`src/rtl/adsr_pkg.sv`:
```
// Shared definitions for the ADSR envelope generator and its VCA stage.
package adsr_pkg;

    typedef enum logic [2:0] {
        ST_IDLE    = 3'd0,
        ST_ATTACK  = 3'd1,
        ST_DECAY   = 3'd2,
        ST_SUSTAIN = 3'd3,
        ST_RELEASE = 3'd4
    } adsr_state_e;

    localparam logic [15:0] LEVEL_MAX = 16'hFFFF;
    localparam logic [7:0]  AUDIO_MID = 8'h80;

    // Per-phase step is rate + 1 so that a rate of zero still advances.
    function automatic logic [8:0] rate_step(input logic [7:0] rate);
        return {1'b0, rate} + 9'd1;
    endfunction

endpackage

```
`src/rtl/envelope_vca.sv`:
```
// Combinational VCA: scales a midpoint-offset sample by the envelope level.
module envelope_vca
    import adsr_pkg::*;
(
    input  logic [7:0] audio_in,
    input  logic [7:0] level_hi,
    output logic [7:0] audio_out
);

    logic signed [8:0]  centred;
    logic signed [17:0] centred_x;
    logic signed [17:0] gain;
    logic signed [17:0] product;
    logic [9:0]         unused_product_bits;

    // Signed multiply, arithmetic shift by 8, then restore the 0x80 midpoint.
    always_comb begin
        centred             = $signed({1'b0, audio_in}) - 9'sd128;
        centred_x           = {{9{centred[8]}}, centred};
        gain                = $signed({10'b0, level_hi});
        product             = centred_x * gain;
        // product[15:8] is exactly bits [7:0] of (product >>> 8)
        audio_out           = product[15:8] + AUDIO_MID;
        unused_product_bits = {product[17:16], product[7:0]};
    end

endmodule

```
`src/rtl/adsr_envelope.sv`:
```
// ADSR envelope generator with a tick prescaler and registered VCA output.
module adsr_envelope
    import adsr_pkg::*;
#(
    parameter int unsigned TICK_DIV = 4096
) (
    input  logic       clk,
    input  logic       rst,
    input  logic       enable,
    input  logic       gate,
    input  logic [7:0] attack_rate,
    input  logic [7:0] decay_rate,
    input  logic [7:0] sustain_level,
    input  logic [7:0] release_rate,
    input  logic [7:0] audio_in,
    output logic [7:0] audio_out,
    output logic [7:0] env_level,
    output logic [2:0] env_state
);

    localparam int unsigned   PW         = $clog2(TICK_DIV);
    localparam logic [PW-1:0] PRESC_LAST = PW'(TICK_DIV - 1);

    logic [PW-1:0] presc;
    logic          tick;
    logic          gate_q;
    logic          rise;
    adsr_state_e   state;
    adsr_state_e   state_nx;
    logic [15:0]   level;
    logic [15:0]   level_nx;
    logic [7:0]    rate_sel;
    logic [8:0]    step;
    logic [15:0]   target;
    logic [16:0]   attack_sum;
    logic [16:0]   decay_limit;
    logic [7:0]    vca_out;

    // Envelope tick prescaler, held at zero while disabled.
    always_ff @(posedge clk) begin
        if (rst || !enable) begin
            presc <= '0;
        end else if (presc == PRESC_LAST) begin
            presc <= '0;
        end else begin
            presc <= presc + 1'b1;
        end
    end

    // Gate history for edge detection; sampled even while disabled.
    always_ff @(posedge clk) begin
        if (rst) begin
            gate_q <= 1'b0;
        end else begin
            gate_q <= gate;
        end
    end

    // Tick pulse, gate rising edge and phase step selection.
    always_comb begin
        tick = enable && (presc == PRESC_LAST);
        rise = gate && !gate_q;
        unique case (state)
            ST_ATTACK:  rate_sel = attack_rate;
            ST_DECAY:   rate_sel = decay_rate;
            ST_RELEASE: rate_sel = release_rate;
            default:    rate_sel = '0;
        endcase
        step        = rate_step(rate_sel);
        target      = {sustain_level, sustain_level};
        attack_sum  = {1'b0, level} + {8'b0, step};
        decay_limit = {1'b0, target} + {8'b0, step};
    end

    // Next state and next level; gate events take priority over ticks.
    always_comb begin
        state_nx = state;
        level_nx = level;
        if (!enable) begin
            state_nx = ST_IDLE;
            level_nx = '0;
        end else if (rise) begin
            state_nx = ST_ATTACK;
        end else if (!gate && (state == ST_ATTACK || state == ST_DECAY ||
                               state == ST_SUSTAIN)) begin
            state_nx = ST_RELEASE;
        end else if (state == ST_IDLE) begin
            level_nx = '0;
        end else if (tick) begin
            unique case (state)
                ST_ATTACK: begin
                    if (attack_sum >= {1'b0, LEVEL_MAX}) begin
                        level_nx = LEVEL_MAX;
                        state_nx = ST_DECAY;
                    end else begin
                        level_nx = attack_sum[15:0];
                    end
                end
                ST_DECAY: begin
                    if ({1'b0, level} <= decay_limit) begin
                        level_nx = target;
                        state_nx = ST_SUSTAIN;
                    end else begin
                        level_nx = level - {7'b0, step};
                    end
                end
                ST_SUSTAIN: begin
                    level_nx = target;
                end
                ST_RELEASE: begin
                    if (level <= {7'b0, step}) begin
                        level_nx = '0;
                        state_nx = ST_IDLE;
                    end else begin
                        level_nx = level - {7'b0, step};
                    end
                end
                default: begin
                    level_nx = level;
                end
            endcase
        end
    end

    // State and level registers.
    always_ff @(posedge clk) begin
        if (rst) begin
            state <= ST_IDLE;
            level <= '0;
        end else begin
            state <= state_nx;
            level <= level_nx;
        end
    end

    envelope_vca u_vca (
        .audio_in  (audio_in),
        .level_hi  (level[15:8]),
        .audio_out (vca_out)
    );

    // Output registers, one clock behind the level/state they reflect.
    always_ff @(posedge clk) begin
        if (rst) begin
            audio_out <= AUDIO_MID;
            env_level <= '0;
            env_state <= ST_IDLE;
        end else begin
            audio_out <= enable ? vca_out : AUDIO_MID;
            env_level <= level[15:8];
            env_state <= state;
        end
    end

endmodule

```
`config.mk`:
```
export PLATFORM = asap7
export DESIGN_NAME = adsr_envelope
export DESIGN_NICKNAME = d
export VERILOG_FILES = /design/src/rtl/adsr_pkg.sv /design/src/rtl/envelope_vca.sv /design/src/rtl/adsr_envelope.sv
export SDC_FILE = /design/constraint.sdc
export NUM_CORES = 1
export LEC_CHECK = 0
export BUFFER_PORTS_ARGS = -buffer_cell BUFx4_ASAP7_75t_R
export CAP_MARGIN = 20
export CORE_MARGIN = 1.2
export CORE_UTILIZATION = 39
export CORNER = TC
export DETAILED_ROUTE_END_ITERATION = 10
export PLACE_DENSITY_LB_ADDON = 0.05
export SETUP_SLACK_MARGIN = 40.0
export SLEW_MARGIN = 15
export SYNTH_ARGS = -nofsm -noshare
export SYNTH_HDL_FRONTEND = slang
export SYNTH_SLANG_ARGS = --single-unit
export TNS_END_PERCENT = 1
```
`constraint.sdc`:
```
# times in ps, capacitances in fF
create_clock -name clk -period 1625 [get_ports clk]
set_input_delay 325 -clock clk [delete_from_list [all_inputs] [get_ports clk]]
set_output_delay 325 -clock clk [all_outputs]
set_load 10 [all_outputs]
```
* Yosys cells after proc, flatten, opt, wreduce, memory -nomap -nowiden
Cells that the tools add are included.
** Storage, ports and cells
- Register bits :: 51
** Operators by class
- Add/subtract/negate cells :: 7
- Multiply operators :: 1
- Order comparisons :: 3
- Eq/ne operators :: 16
- Multiplexer cells :: 15
- Bitwise logic cells :: 4
- Reductions and logical operators :: 25
** Operator list (number)
- 2-to-1 mux 16 bit :: 5
- one-hot mux 16 bit (4 select lines) :: 1
- adder 16 x 9 -> 17 bit :: 2
- one-hot mux 8 bit (3 select lines) :: 1
- 2-to-1 mux 3 bit :: 6
- AND reduction 6 bit :: 3
- >= comparator 17 x 16 -> 1 bit, second input constant :: 1
- <= comparator 16 x 17 -> 1 bit :: 1
- <= comparator 16 x 9 -> 1 bit :: 1
- multiplier 9 x 9 -> 16 bit :: 1
- subtractor 16 x 9 -> 16 bit :: 1
- adder 12 x 1 -> 12 bit, second input constant :: 1
- equality test 12 bit, second input constant :: 1
- nonzero test 5 bit :: 2
- adder 8 x 1 -> 9 bit, second input constant :: 1
- one-hot mux 3 bit (3 select lines) :: 1
- subtractor 8 x 8 -> 9 bit, second input constant :: 1
- adder 8 bit, second input constant :: 1
- inequality test 4 x 2 -> 1 bit, second input constant :: 2
- equality test 3 x 2 -> 1 bit, second input constant :: 2
- inequality test 3 x 1 -> 1 bit, second input constant :: 2
- inequality test 3 bit, second input constant :: 2
- nonzero test 3 bit :: 2
- inequality test 2 x 1 -> 1 bit, second input constant :: 2
- other kinds (16) :: 28

* Longest topological paths before layout
Gate-level depths: netlist of run 1.
- Depth after elaboration :: 11
- Mapped depth :: 27
- Mapped depth without buffers :: 24

* Cells and area by module
Synthesis of run 1 repeated with hierarchy kept, for this count alone.
** Second synthesis, totals
- Cell total of the unflattened synthesis :: 1041
- Area total of the unflattened synthesis :: 120.854 sq um
** By module, submodules not included
- adsr_envelope :: instances 1, cells each 739, area each 87.495 sq um, sequential area each 14.872 sq um
- envelope_vca :: instances 1, cells each 302, area each 33.359 sq um, sequential area each 0.000 sq um

* Least setup slack after synthesis of run 1
Ideal clock, no wire load.
- Path kind :: input -> register
- Start :: in decay_rate[0]
- End :: reg level[8]
- Setup time :: 19.0 ps
- Data arrival time :: 958.1 ps
- Required time :: 1606.0 ps
- Path slack :: 647.9 ps
- Cell stages on the path :: 20
- Buffers on the path :: 2
- Cell sequence :: AND4x1 OR3x1 BUFx2 XOR2x2 FAx1 FAx1 XNOR2x2 OA211x2 OR4x1 XNOR2x2 AND5x1 OA21x2 OA21x2 AND4x1 AND4x1 OR2x2 AO32x1 BUFx3 AO221x1 AO22x2
** Between the ends
- Cells in the longest elaborated chain, start to end :: 8
** Ends and longest elaborated chain
- start, declared :: RTL line adsr_envelope.sv:12 : input logic [7:0] decay_rate,
- one-hot mux 8 bit (3 select lines) (*) :: RTL line adsr_envelope.sv:63 : unique case (state)
- adder 8 x 1 -> 9 bit (*) :: RTL line adsr_pkg.sv:17 : return {1'b0, rate} + 9'd1;
- adder 16 x 9 -> 17 bit, on equally long branches :: RTL line adsr_envelope.sv:72, adsr_envelope.sv:71
- <= comparator 16 x 17 -> 1 bit / >= comparator 17 x 16 -> 1 bit (equally long branches) :: RTL line adsr_envelope.sv:100, adsr_envelope.sv:92
- 2-to-1 mux 16 bit, on equally long branches :: RTL line adsr_envelope.sv:100, adsr_envelope.sv:92
- one-hot mux 16 bit (4 select lines) (*) :: RTL line adsr_envelope.sv:90 : unique case (state)
- 2-to-1 mux 16 bit (*) :: RTL line adsr_envelope.sv:89 : end else if (tick) begin
- 2-to-1 mux 16 bit (*) :: RTL line adsr_envelope.sv:87 : end else if (state == ST_IDLE) begin
- end signal, assigned :: RTL line adsr_envelope.sv:132 : level <= level_nx;
- end, declared :: RTL line adsr_envelope.sv:30 : logic [15:0] level;
Mark *: on every way between the ends. The rest lies on a longest branch, timed or not. The select of a mux whose other input is x is not followed.
A chain may end at the register's enable or synchronous reset.

* Final worst setup path of run 1
- Start :: in decay_rate[0]
- End :: reg level[6]
Same word-level chain as after synthesis.

==> results of run 1 <==
[flip-flops by register name, indices dropped and copies added (netlist names)]
| signal | flops |
|---|---|
| audio_out | 8 |
| level | 16 |
| gate_q | 1 |
| presc | 12 |
| env_state | 3 |
| env_level | 8 |
| state | 3 |
[layer usage]
metal | share of wire [%] | routed length, um | vias to the layer above
M1 | - | - | 3385
M2 | 41 | 1170 | 5158
M3 | 53 | 1520 | 367
M4 | 4.7 | 136 | 55
M5 | 1.7 | 49 | 0
M6 | 0 | 0 | 0
M7 | 0 | 0 | -
[worst max-delay path, stage by stage]
cell and delay (ps):
BUFx4 23, AND4x1 20, OR3x1 52, XOR2x2 55, FAx1 33, FAx1 44
XNOR2x2 46, OA211x2 36, OR4x1 45, XNOR2x2 32, AND5x1 41, OA21x2 25
OA21x2 22, AND4x1 37, AND4x1 38, OR2x2 22, AO32x1 62, AO221x1 42
AO32x1 24
[placed cells by master, fill, tap and decap left out, drive strengths merged, types with 40 or more instances in the layout]
cell and count:
MAJ 46, FA 53, NAND2 47, DFFHQN 51, OR3 53, OA21 40
AND3 64, BUF 69, XNOR2 68, AND2 88, INV 165
[power by group]
| group | switching, mW | internal [mW] | total [mW] | leakage [nW] |
|---|---|---|---|---|
| logic | 0.0111 | 0.00895 | 0.0202 | 116 |
| clock network | 0.0136 | 0.00697 | 0.0206 | 0.884 |
| registers | 0.000355 | 0.0370 | 0.0374 | 11.2 |
[cells by family (layout without fill, tap and decap cells)]
logic type                 Yosys count  after routing
buffers and inverters              229            235
adders and majority gates           99             99
xor gates and xnor gates            84             84
DFF                                 51             51
and+or+nand+nor                    369            369
AOI/OAI and AO/OA                  197            197
[final cells by class]
cell class / count / area (um2)
multi-input combinational: 749 / 88.5
tap: 126 / 3.67
timing repair buffer: 63 / 6.42
sequential: 51 / 14.9
clock inverter: 2 / 0.394
inverter: 164 / 7.28
clock buffer: 6 / 0.583
fill: 1600 / 170
[worst paths after layout]
kind         slack, ps        to  cells past startpoint          start
max                647  level[6]                     19  decay_rate[0]
min                 65  presc[7]                      2       presc[7]
max reg2reg        703  level[6]                     19       state[0]
min reg2reg         65  presc[7]                      2       presc[7]
==> summary.md, run 1 <==
| Metric | Value |
|---|---|
| Status | completed |
| Distinct cell type count of the synthesized netlist | 46 |
| Final Cycle Share | 60.2% |
| Design area | 122 um2 |
| Reg clk slew, reported paths | 30 ps |
| GRT Util Overall | under 10% |
| XOR/XNOR share of the synthesized area | approximately 12% |
| Busiest layer in global routing | M2 |
| Setup WS post-layout | ~650 ps |
| Die Y | 19.7 um |
| Place WS | 575 ps |
| Yosys top cell by area | DFFHQNx1 |
| Initial Utilization | 39.8% |
| Fin cells | around 1200 |
| Cells after synthesis | 1029 |
| Worst Skew | 5.84 ps |
| Crit. End Element | register |
| Leak | 128 nW |
| Worst-Skew Late Latency | 63 ps |
| Post-synth top area share | 12.8% |
| Adder-cell area share of the yosys netlist | 14.5% |
| Total Die Area | 387 um2 |
| Vias per cell | 7.72 |
| Sum Neg Setup Slack | 0 ps |
| Synth Register Bits | 51 |
| Hold buffer count at CTS | 0 |
| DR WL/cell | between 2 and 2.5 um |
| Diodes inserted | 0 |
| CTS buffer count | 5 |
| VDD IR-drop max | 0.000342 V |
| Nets | ~1100 |
| HP Class | register to register |
| Compound-Gate Fraction of Synth Area | 21.0% |
| Syn_area_per_cell | between 0.1 and 0.15 um2 |
| GR Util M4 | 1.14% |
| Cell Pwr Density | 642 nW/um2 |
| Synth Cell Area | ~120 um2 |
| Proportion of layout cells with a drive suffix above 1 | between 30% and 40% |
| Syn Nets | approximately 1100 |
| Startpoint Class | primary input |
| RSZ-0062 raised after global routing | false |
| Ports | 63 |
| Final core occ | around two fifths |
| Async set or reset register ratio after synthesis | 0% |
| Core Area | 292 um2 |
| DRC viols | 0 |
| Max Cap Viol | 0 |
| First drt pass iteration count | 4 |
| DP Cell Count | 1153 |
| H-tree Lvls | 2 |
| Final setup violation count | 0 |
| Port-buffer cells | 62 |
| Ys flop type | DFFHQNx1 |
| Iter 0 DRT Violations | 218 |
| Placed cell area | 121 um2 |
| Die Width | between 15 and 20 um |
| Data arrival, critical path | 1028 ps |
| Synth top area cells | DFFHQNx1, XNOR2x2, FAx1, AND2x2, INVx1 |
| Routed WL | ~2900 um |
| Setup CP Type | primary input to register |
| Actual slew at the worst max-slew pin | 212 ps |
| Crit path required time | between 1500 and 2000 ps |
| Synth top cells by count | INVx1, AND2x2, XNOR2x2 |
| Hpwl dp | 2250 um |
| Simple-gate share of the synthesized area | 29.1% |
| CTS tree | built |
| Routability cong. | between 0.5 and 0.6 |
| Yosys Warn Count | 1 |
| Setup Fix Bufs, Post-CTS | 0 |
| Fin crit period | 978 ps |
| Total power draw | between 70 and 80 uW |
| GR Util M3 | 19.8% |
| First-pass GRT wire length | between 4000 and 5000 um |
| Slew HR | 33.6% |
| Row cnt | 63 |
| Most frequent cell after synthesis | INVx1 |
| Post-CTS resize count | 0 |
| Antenna viol nets, final | 0 |
| Fin. max-slew vios | 0 |
| Total grt overflow | 0 |
| Fmax achieved | 1020 MHz |
| Register area share after synthesis | 12.8% |
| M2 Use GR | 20.3% |
| Crit Path Max Fanout | 13 |
| Final hold vios | 0 |
| Clk sinks | 51 |
| Largest net degree at the start of global routing | 46 |
| Via count | around 9000 |
| Area delta synth->final | 4.77% |
| Hold slack | 64.6 ps |
| Vias in the first global route | 8208 |
| CTS Root Cell | BUFx4 |
| Maximum clock insertion buffer count | 2 |
| Largest family of logic cells by synthesized area | simple AND/OR/NAND/NOR gates |
No activity file was read; power rests on OpenSTA's default activity.
==> run 2, diff against run 1 <==
ABC_AREA = 1   (was default)
clock period = 905 ps   (was 1625 ps; I/O delays follow)
==> summary.md, run 2 <==
| Metric | Value |
|---|---|
| Place WS | about 24 ps |
| Maximum clock insertion buffer count | 2 |
| Top flop regs | level: 16 flops, presc: 12 flops |
| Delay-heaviest family, CP | adder cells |
| Worst path cell trace | NAND2x2 -> NOR3x2 -> NOR2x2 -> NAND2x2 -> XOR2x2 -> INVx1 -> FAx1 -> INVx1 -> FAx1 -> INVx1 -> FAx1 -> MAJx2 -> MAJx2 -> AO221x1 -> FAx1 -> NAND2x1 -> NOR2x1 -> AO21x1 -> AO21x1 -> INVx1 -> AOI21x1 -> OAI21x1 -> NAND2x1 -> AOI21x1 |
| Fin cells | between 1000 and 1500 |
| Final core occ | 43.4% |
| GRT Util Overall | under 10% |
| Startpoint Class | register |
| Crit. End Element | register |
| Async set or reset register ratio after synthesis | 0% |
| Fin. max-slew vios | 0 |
| Max reg flops | 16 |
| Via count | 8313 |
| HP Class | register to register |
| Setup WS post-layout | about 86 ps |
| Post-synth top area share | 12.7% |
| Clk sinks | between 50 and 60 |
| Crit-path max cell delay | roughly 96 ps |
| Adder-cell area share of the yosys netlist | under 10% |
| Register area share after synthesis | 12.7% |
| Yosys top cell by area | DFFHQNx1 |
| RSZ-0062 raised after global routing | false |
| Most frequent cells in the layout | INVx1, NOR2x1, NAND2x1 |
| Slew HR | approximately 40% |
| Initial Utilization | 39.9% |
| Syn_area_per_cell | 0.108 um2 |
| Fin crit period | 819 ps |
| Final hold vios | 0 |
| XOR/XNOR share of the synthesized area | 8.25% |
| Synth Cell Area | around 120 um2 |
| Crit path required time | 953 ps |
| Setup CP Type | register to register |
| DP Cell Count | 1257 |
| H-tree Lvls | 2 |
| DR WL/cell | 2.12 um |
| Synth Register Bits | 51 |
| Synth top area cells | DFFHQNx1, NOR2x1, FAx1, NAND2x1, AOI21x1 |
| Ports | 63 |
| Fmax achieved | ~1200 MHz |
| Actual slew at the worst max-slew pin | 192 ps |
| Area delta synth->final | 8.71% |
| Syn Nets | roughly 1200 |
| Most frequent cell after synthesis | INVx1 |
| Final Cycle Share | 90.5% |
| Ys flop type | DFFHQNx1 |
| Synth top cells by count | INVx1, NOR2x1, NAND2x1 |
| Hpwl dp | 2260 um |
| Die Y | approximately 20 um |
| CTS tree | built |
| Hold slack | between 60 and 70 ps |
| Compound-Gate Fraction of Synth Area | around 22% |
| First-pass GRT wire length | 4200 um |
| Setup Fix Bufs, Post-CTS | 0 |
| CP max-delay cell | DFFHQNx1 |
| Worst-Skew Late Latency | 63 ps |
| Hold buffer count at CTS | 0 |
| Final setup violation count | 0 |
| Antenna viol nets, final | 0 |
| Vias in the first global route | 8093 |
| DRC viols | 0 |
| Die Width | 19.7 um |
| Status | completed |
| Cell Pwr Density | ~1200 nW/um2 |
| Crit path buffers/inverters | 4 |
| Routability cong. | approximately 0.56 |
| Reg clk slew, reported paths | 33 ps |
| Core Area | 293 um2 |
| Largest family of logic cells by synthesized area | simple AND/OR/NAND/NOR gates |
| VDD IR-drop max | a little over 0.001 V |
| Vias per cell | approximately 6.6 |
| Largest net degree at the start of global routing | 24 |
| Proportion of layout cells with a drive suffix above 1 | about 23% |
| Commonest non-fill, non-tap cell in the layout | INVx1 |
| Worst Skew | 4.45 ps |
| Cells after synthesis | 1084 |
| Nets | between 1000 and 1500 |
| CTS Root Cell | BUFx4 |
| Row cnt | 63 |
| Sum Neg Setup Slack | 0 ps |
| CTS buffer count | 5 |
| Simple-gate share of the synthesized area | 37.4% |
| Diodes inserted | 0 |
| Max Cap Viol | 0 |
| Leak | 123 nW |
| Register with the most flip-flops | level |
| Data arrival, critical path | a little under 900 ps |
| Yosys Warn Count | 1 |
| Routed WL | 2680 um |
| Crit Path Max Fanout | 8 |
| Iter 0 DRT Violations | approximately 110 |
| Post-CTS resize count | 0 |
| Design area | 127 um2 |
| Placed cell area | 126 um2 |
| First drt pass iteration count | 3 |
| Distinct cell type count of the synthesized netlist | 39 |
| Total power draw | 152 uW |
| Total Die Area | about 390 um2 |
| Port-buffer cells | 62 |
| Total grt overflow | 0 |
## run 2: path summary, 6_finish.rpt
path,endpoint,from,slack (ps),cells past startpoint
worst max-delay path,level[6],state[1],86,24
worst max register to register,level[6],state[1],86,24
worst min-delay path,presc[5],presc[5],65,2
worst min register to register,presc[5],presc[5],65,2
## run 2: logic make-up (layout without fill, tap and decap cells)
group	after synthesis	count (layout)
simple gates	436	436
flops	51	51
fa+ha+maj	57	57
compound gates	233	233
buf+inv	247	302
xor+xnor	60	60
## run 2: tightest hold or removal path: stages (launching register included)
cell	delay (ps)
DFFHQNx1	58
NAND2x1	10
AND3x1	16
## run 2: layer usage
| metal | vias up | share of wire [%] | GRT usage, % | routed length (um) |
|---|---|---|---|---|
| M7 | - | 0 | 0 | 0 |
| M6 | 0 | 0 | 0 | 0 |
| M5 | 0 | 2.5 | 1.76 | 68 |
| M4 | 47 | 4.3 | 1.32 | 115 |
| M3 | 210 | 52 | 18.5 | 1380 |
| M2 | 4695 | 42 | 19.7 | 1110 |
| M1 | 3361 | - | - | - |
## run 2: final cells by class
type                    instances  area (um2)
clock buffers                   6       0.948
clock inverters                 2       0.248
fillers                      1690         166
inverters                     222        9.81
multi-input cells             786        90.3
flip-flops and latches         51        14.9
well taps                     126        3.67
repair buffers                 72        7.20
## run 2: report_power, final
group / switching [mW] / total [mW] / leakage [nW] / internal (mW)
Sequential: 0.000275 / 0.0667 / 11.2 / 0.0664
Clock: 0.0262 / 0.0490 / 1.65 / 0.0228
Combinational: 0.0225 / 0.0360 / 110 / 0.0133
==> run 3, diff against run 2 <==
CORE_UTILIZATION = 51   (was 39)
CTS_CLUSTER_DIAMETER = 20   (was default)
==> summary.md, run 3 (synthesized netlist as in run 2, its figures left out) <==
| Metric | Value |
|---|---|
| Worst Skew | 4.70 ps |
| Comb power frac | 23.5% |
| Area delta synth->final | 8.20% |
| Total Die Area | 308 um2 |
| Final Cycle Share | 89.4% |
| Initial Utilization | between 50% and 60% |
| Row cnt | 55 |
| Clk pwr share | around a third |
| Clk sinks | slightly above 50 |
| Design area | roughly 130 um2 |
| DP Cell Count | 1237 |
| GRT Util Overall | 10.0% |
| Via count | roughly 8300 |
| Top flop regs | level: 16 flops, presc: 12 flops |
| Slew HR | 40.3% |
| Fmax achieved | 1240 MHz |
| Nets | 1231 |
| Register with the most flip-flops | level |
| CTS buffer count | 5 |
| Setup Fix Bufs, Post-CTS | 0 |
| Hold buffer count at CTS | 0 |
| Setup CP Type | register to register |
| First drt pass iteration count | 4 |
| Cell Pwr Density | 1200 nW/um2 |
| Most frequent cells in the layout | INVx1, NOR2x1, NAND2x1 |
| Final hold vios | 0 |
| First-pass GRT wire length | 3940 um |
| Routed WL | ~2400 um |
| Iter 0 DRT Violations | 163 |
| Commonest non-fill, non-tap cell in the layout | INVx1 |
| Diodes inserted | 0 |
| RSZ-0062 raised after global routing | false |
| Actual slew at the worst max-slew pin | 191 ps |
| Ports | 63 |
| Max Cap Viol | 0 |
| Worst-Skew Late Latency | 63 ps |
| Fin crit period | 809 ps |
| Routability cong. | 0.593 |
| Leak | roughly 120 nW |
| Sequential share of power | 43.9% |
| Die Y | 17.5 um |
| Net Sw Power | 49.0 uW |
| Port-buffer cells | between 60 and 70 |
| Reg2Reg Depth | 27 |
| Fin. max-slew vios | 0 |
| Reg clk slew, reported paths | 33 ps |
| Vias in the first global route | 7976 |
| Core Area | 224 um2 |
| Proportion of layout cells with a drive suffix above 1 | 22.5% |
| Hold path cells | 2 |
| Hpwl dp | around 2100 um |
| Antenna viol nets, final | 0 |
| Final setup violation count | 0 |
| Maximum clock insertion buffer count | 2 |
| M4 WL | 144 um |
| Crit Path Max Fanout | 19 |
| Largest net degree at the start of global routing | 21 |
| H-tree Lvls | 2 |
| Sum Neg Setup Slack | 0 ps |
| CTS tree | built |
| VDD IR-drop max | 0.000826 V |
| Fin cells | 1245 |
| Max reg flops | 16 |
| CTS Root Cell | BUFx4 |
| Status | completed |
| Post-CTS resize count | 0 |
| M3 Wirelength | roughly 1300 um |
| Placed cell area | between 100 and 150 um2 |
| DRC viols | 0 |
| Total grt overflow | 0 |
| Switching share of power | 32.3% |
| DR WL/cell | 1.96 um |
| HP Class | register to register |
| Final core occ | between 50% and 60% |
| Total power draw | about 150 uW |
| Crit path required time | 954 ps |
| Startpoint Class | register |
| Internal power | 103 uW |
| M2 wire length | approximately 930 um |
| Die Width | roughly 18 um |
| Crit. End Element | register |
| Vias per cell | approximately 6.7 |
| Data arrival, critical path | roughly 860 ps |
==> run 3: changes by cell type in the layout (fill, tap and decap cells not counted), sizes merged <==
cell     change
INV          -1
CKINVDC      +1
BUF          -4
==> run 3: stage by stage <==
stage                     setup slack [ps]  hold WS, ps
final                                 95.6         66.0
after global routing                  55.8         68.8
after CTS                             96.3         65.6
after detailed placement              30.1         66.3
after global placement                36.8         66.3
after floorplan                       88.3         64.1
==> run 3: critical path, cell delays in order (launching register included) <==
cell and delay, ps:
DFFHQNx1 90, NAND2x2 49, NOR2x2 48, AND2x2 41, NOR3x2 30, NOR2x2 34
INVx1 29, NOR2x1 20, INVx2 19, NAND2x1 17, NOR2x1 22, NOR2x1 27
AO21x1 29, AO21x1 28, NAND2x1 15, AOI21x1 15, AOI21x1 28, INVx1 22
AND2x2 28, INVx1 11, NAND2x1 15, NOR2x1 14, NAND2x1 15, NAND2x1 40
INVx1 45, AOI21x1 23, NAND2x1 14, AOI21x1 13
==> run 3: worst paths after layout <==
check | start | end | slack, ps
worst max-delay path | state[2] | level[8] | 96
worst min-delay path | presc[5] | presc[5] | 66
worst max register to register | state[2] | level[8] | 96
worst min register to register | presc[5] | presc[5] | 66
==> run 3: area by class of cell <==
cell class,count,area (um2)
fillers,1325,97.3
clock inverters,2,0.467
repair buffers,68,6.85
clock buffers,6,0.948
multi-input cells,786,90.3
well taps,110,3.21
inverters,222,9.81
flip-flops and latches,51,14.9
==> run 3: per-layer routing <==
layer	part of all wire [%]	global-route usage [%]	vias up
M3	54	22.4	313
M5	2.2	1.78	0
M7	0	0	-
M2	38	22.3	4607
M6	0	0	0
M4	5.9	1.64	50
M1	-	-	3351
==> run 3: power by group through the flow <==
| stage | Combinational, mW | Sequential (mW) | Clock, mW |
|---|---|---|---|
| after floorplan | 0.0272 | 0.0696 | 0 |
| after global placement | 0.0358 | 0.0697 | 0 |
| after detailed placement | 0.0358 | 0.0697 | 0 |
| after CTS | 0.0359 | 0.0667 | 0.0500 |
| after global routing | 0.0374 | 0.0667 | 0.0517 |
| final | 0.0357 | 0.0667 | 0.0494 |
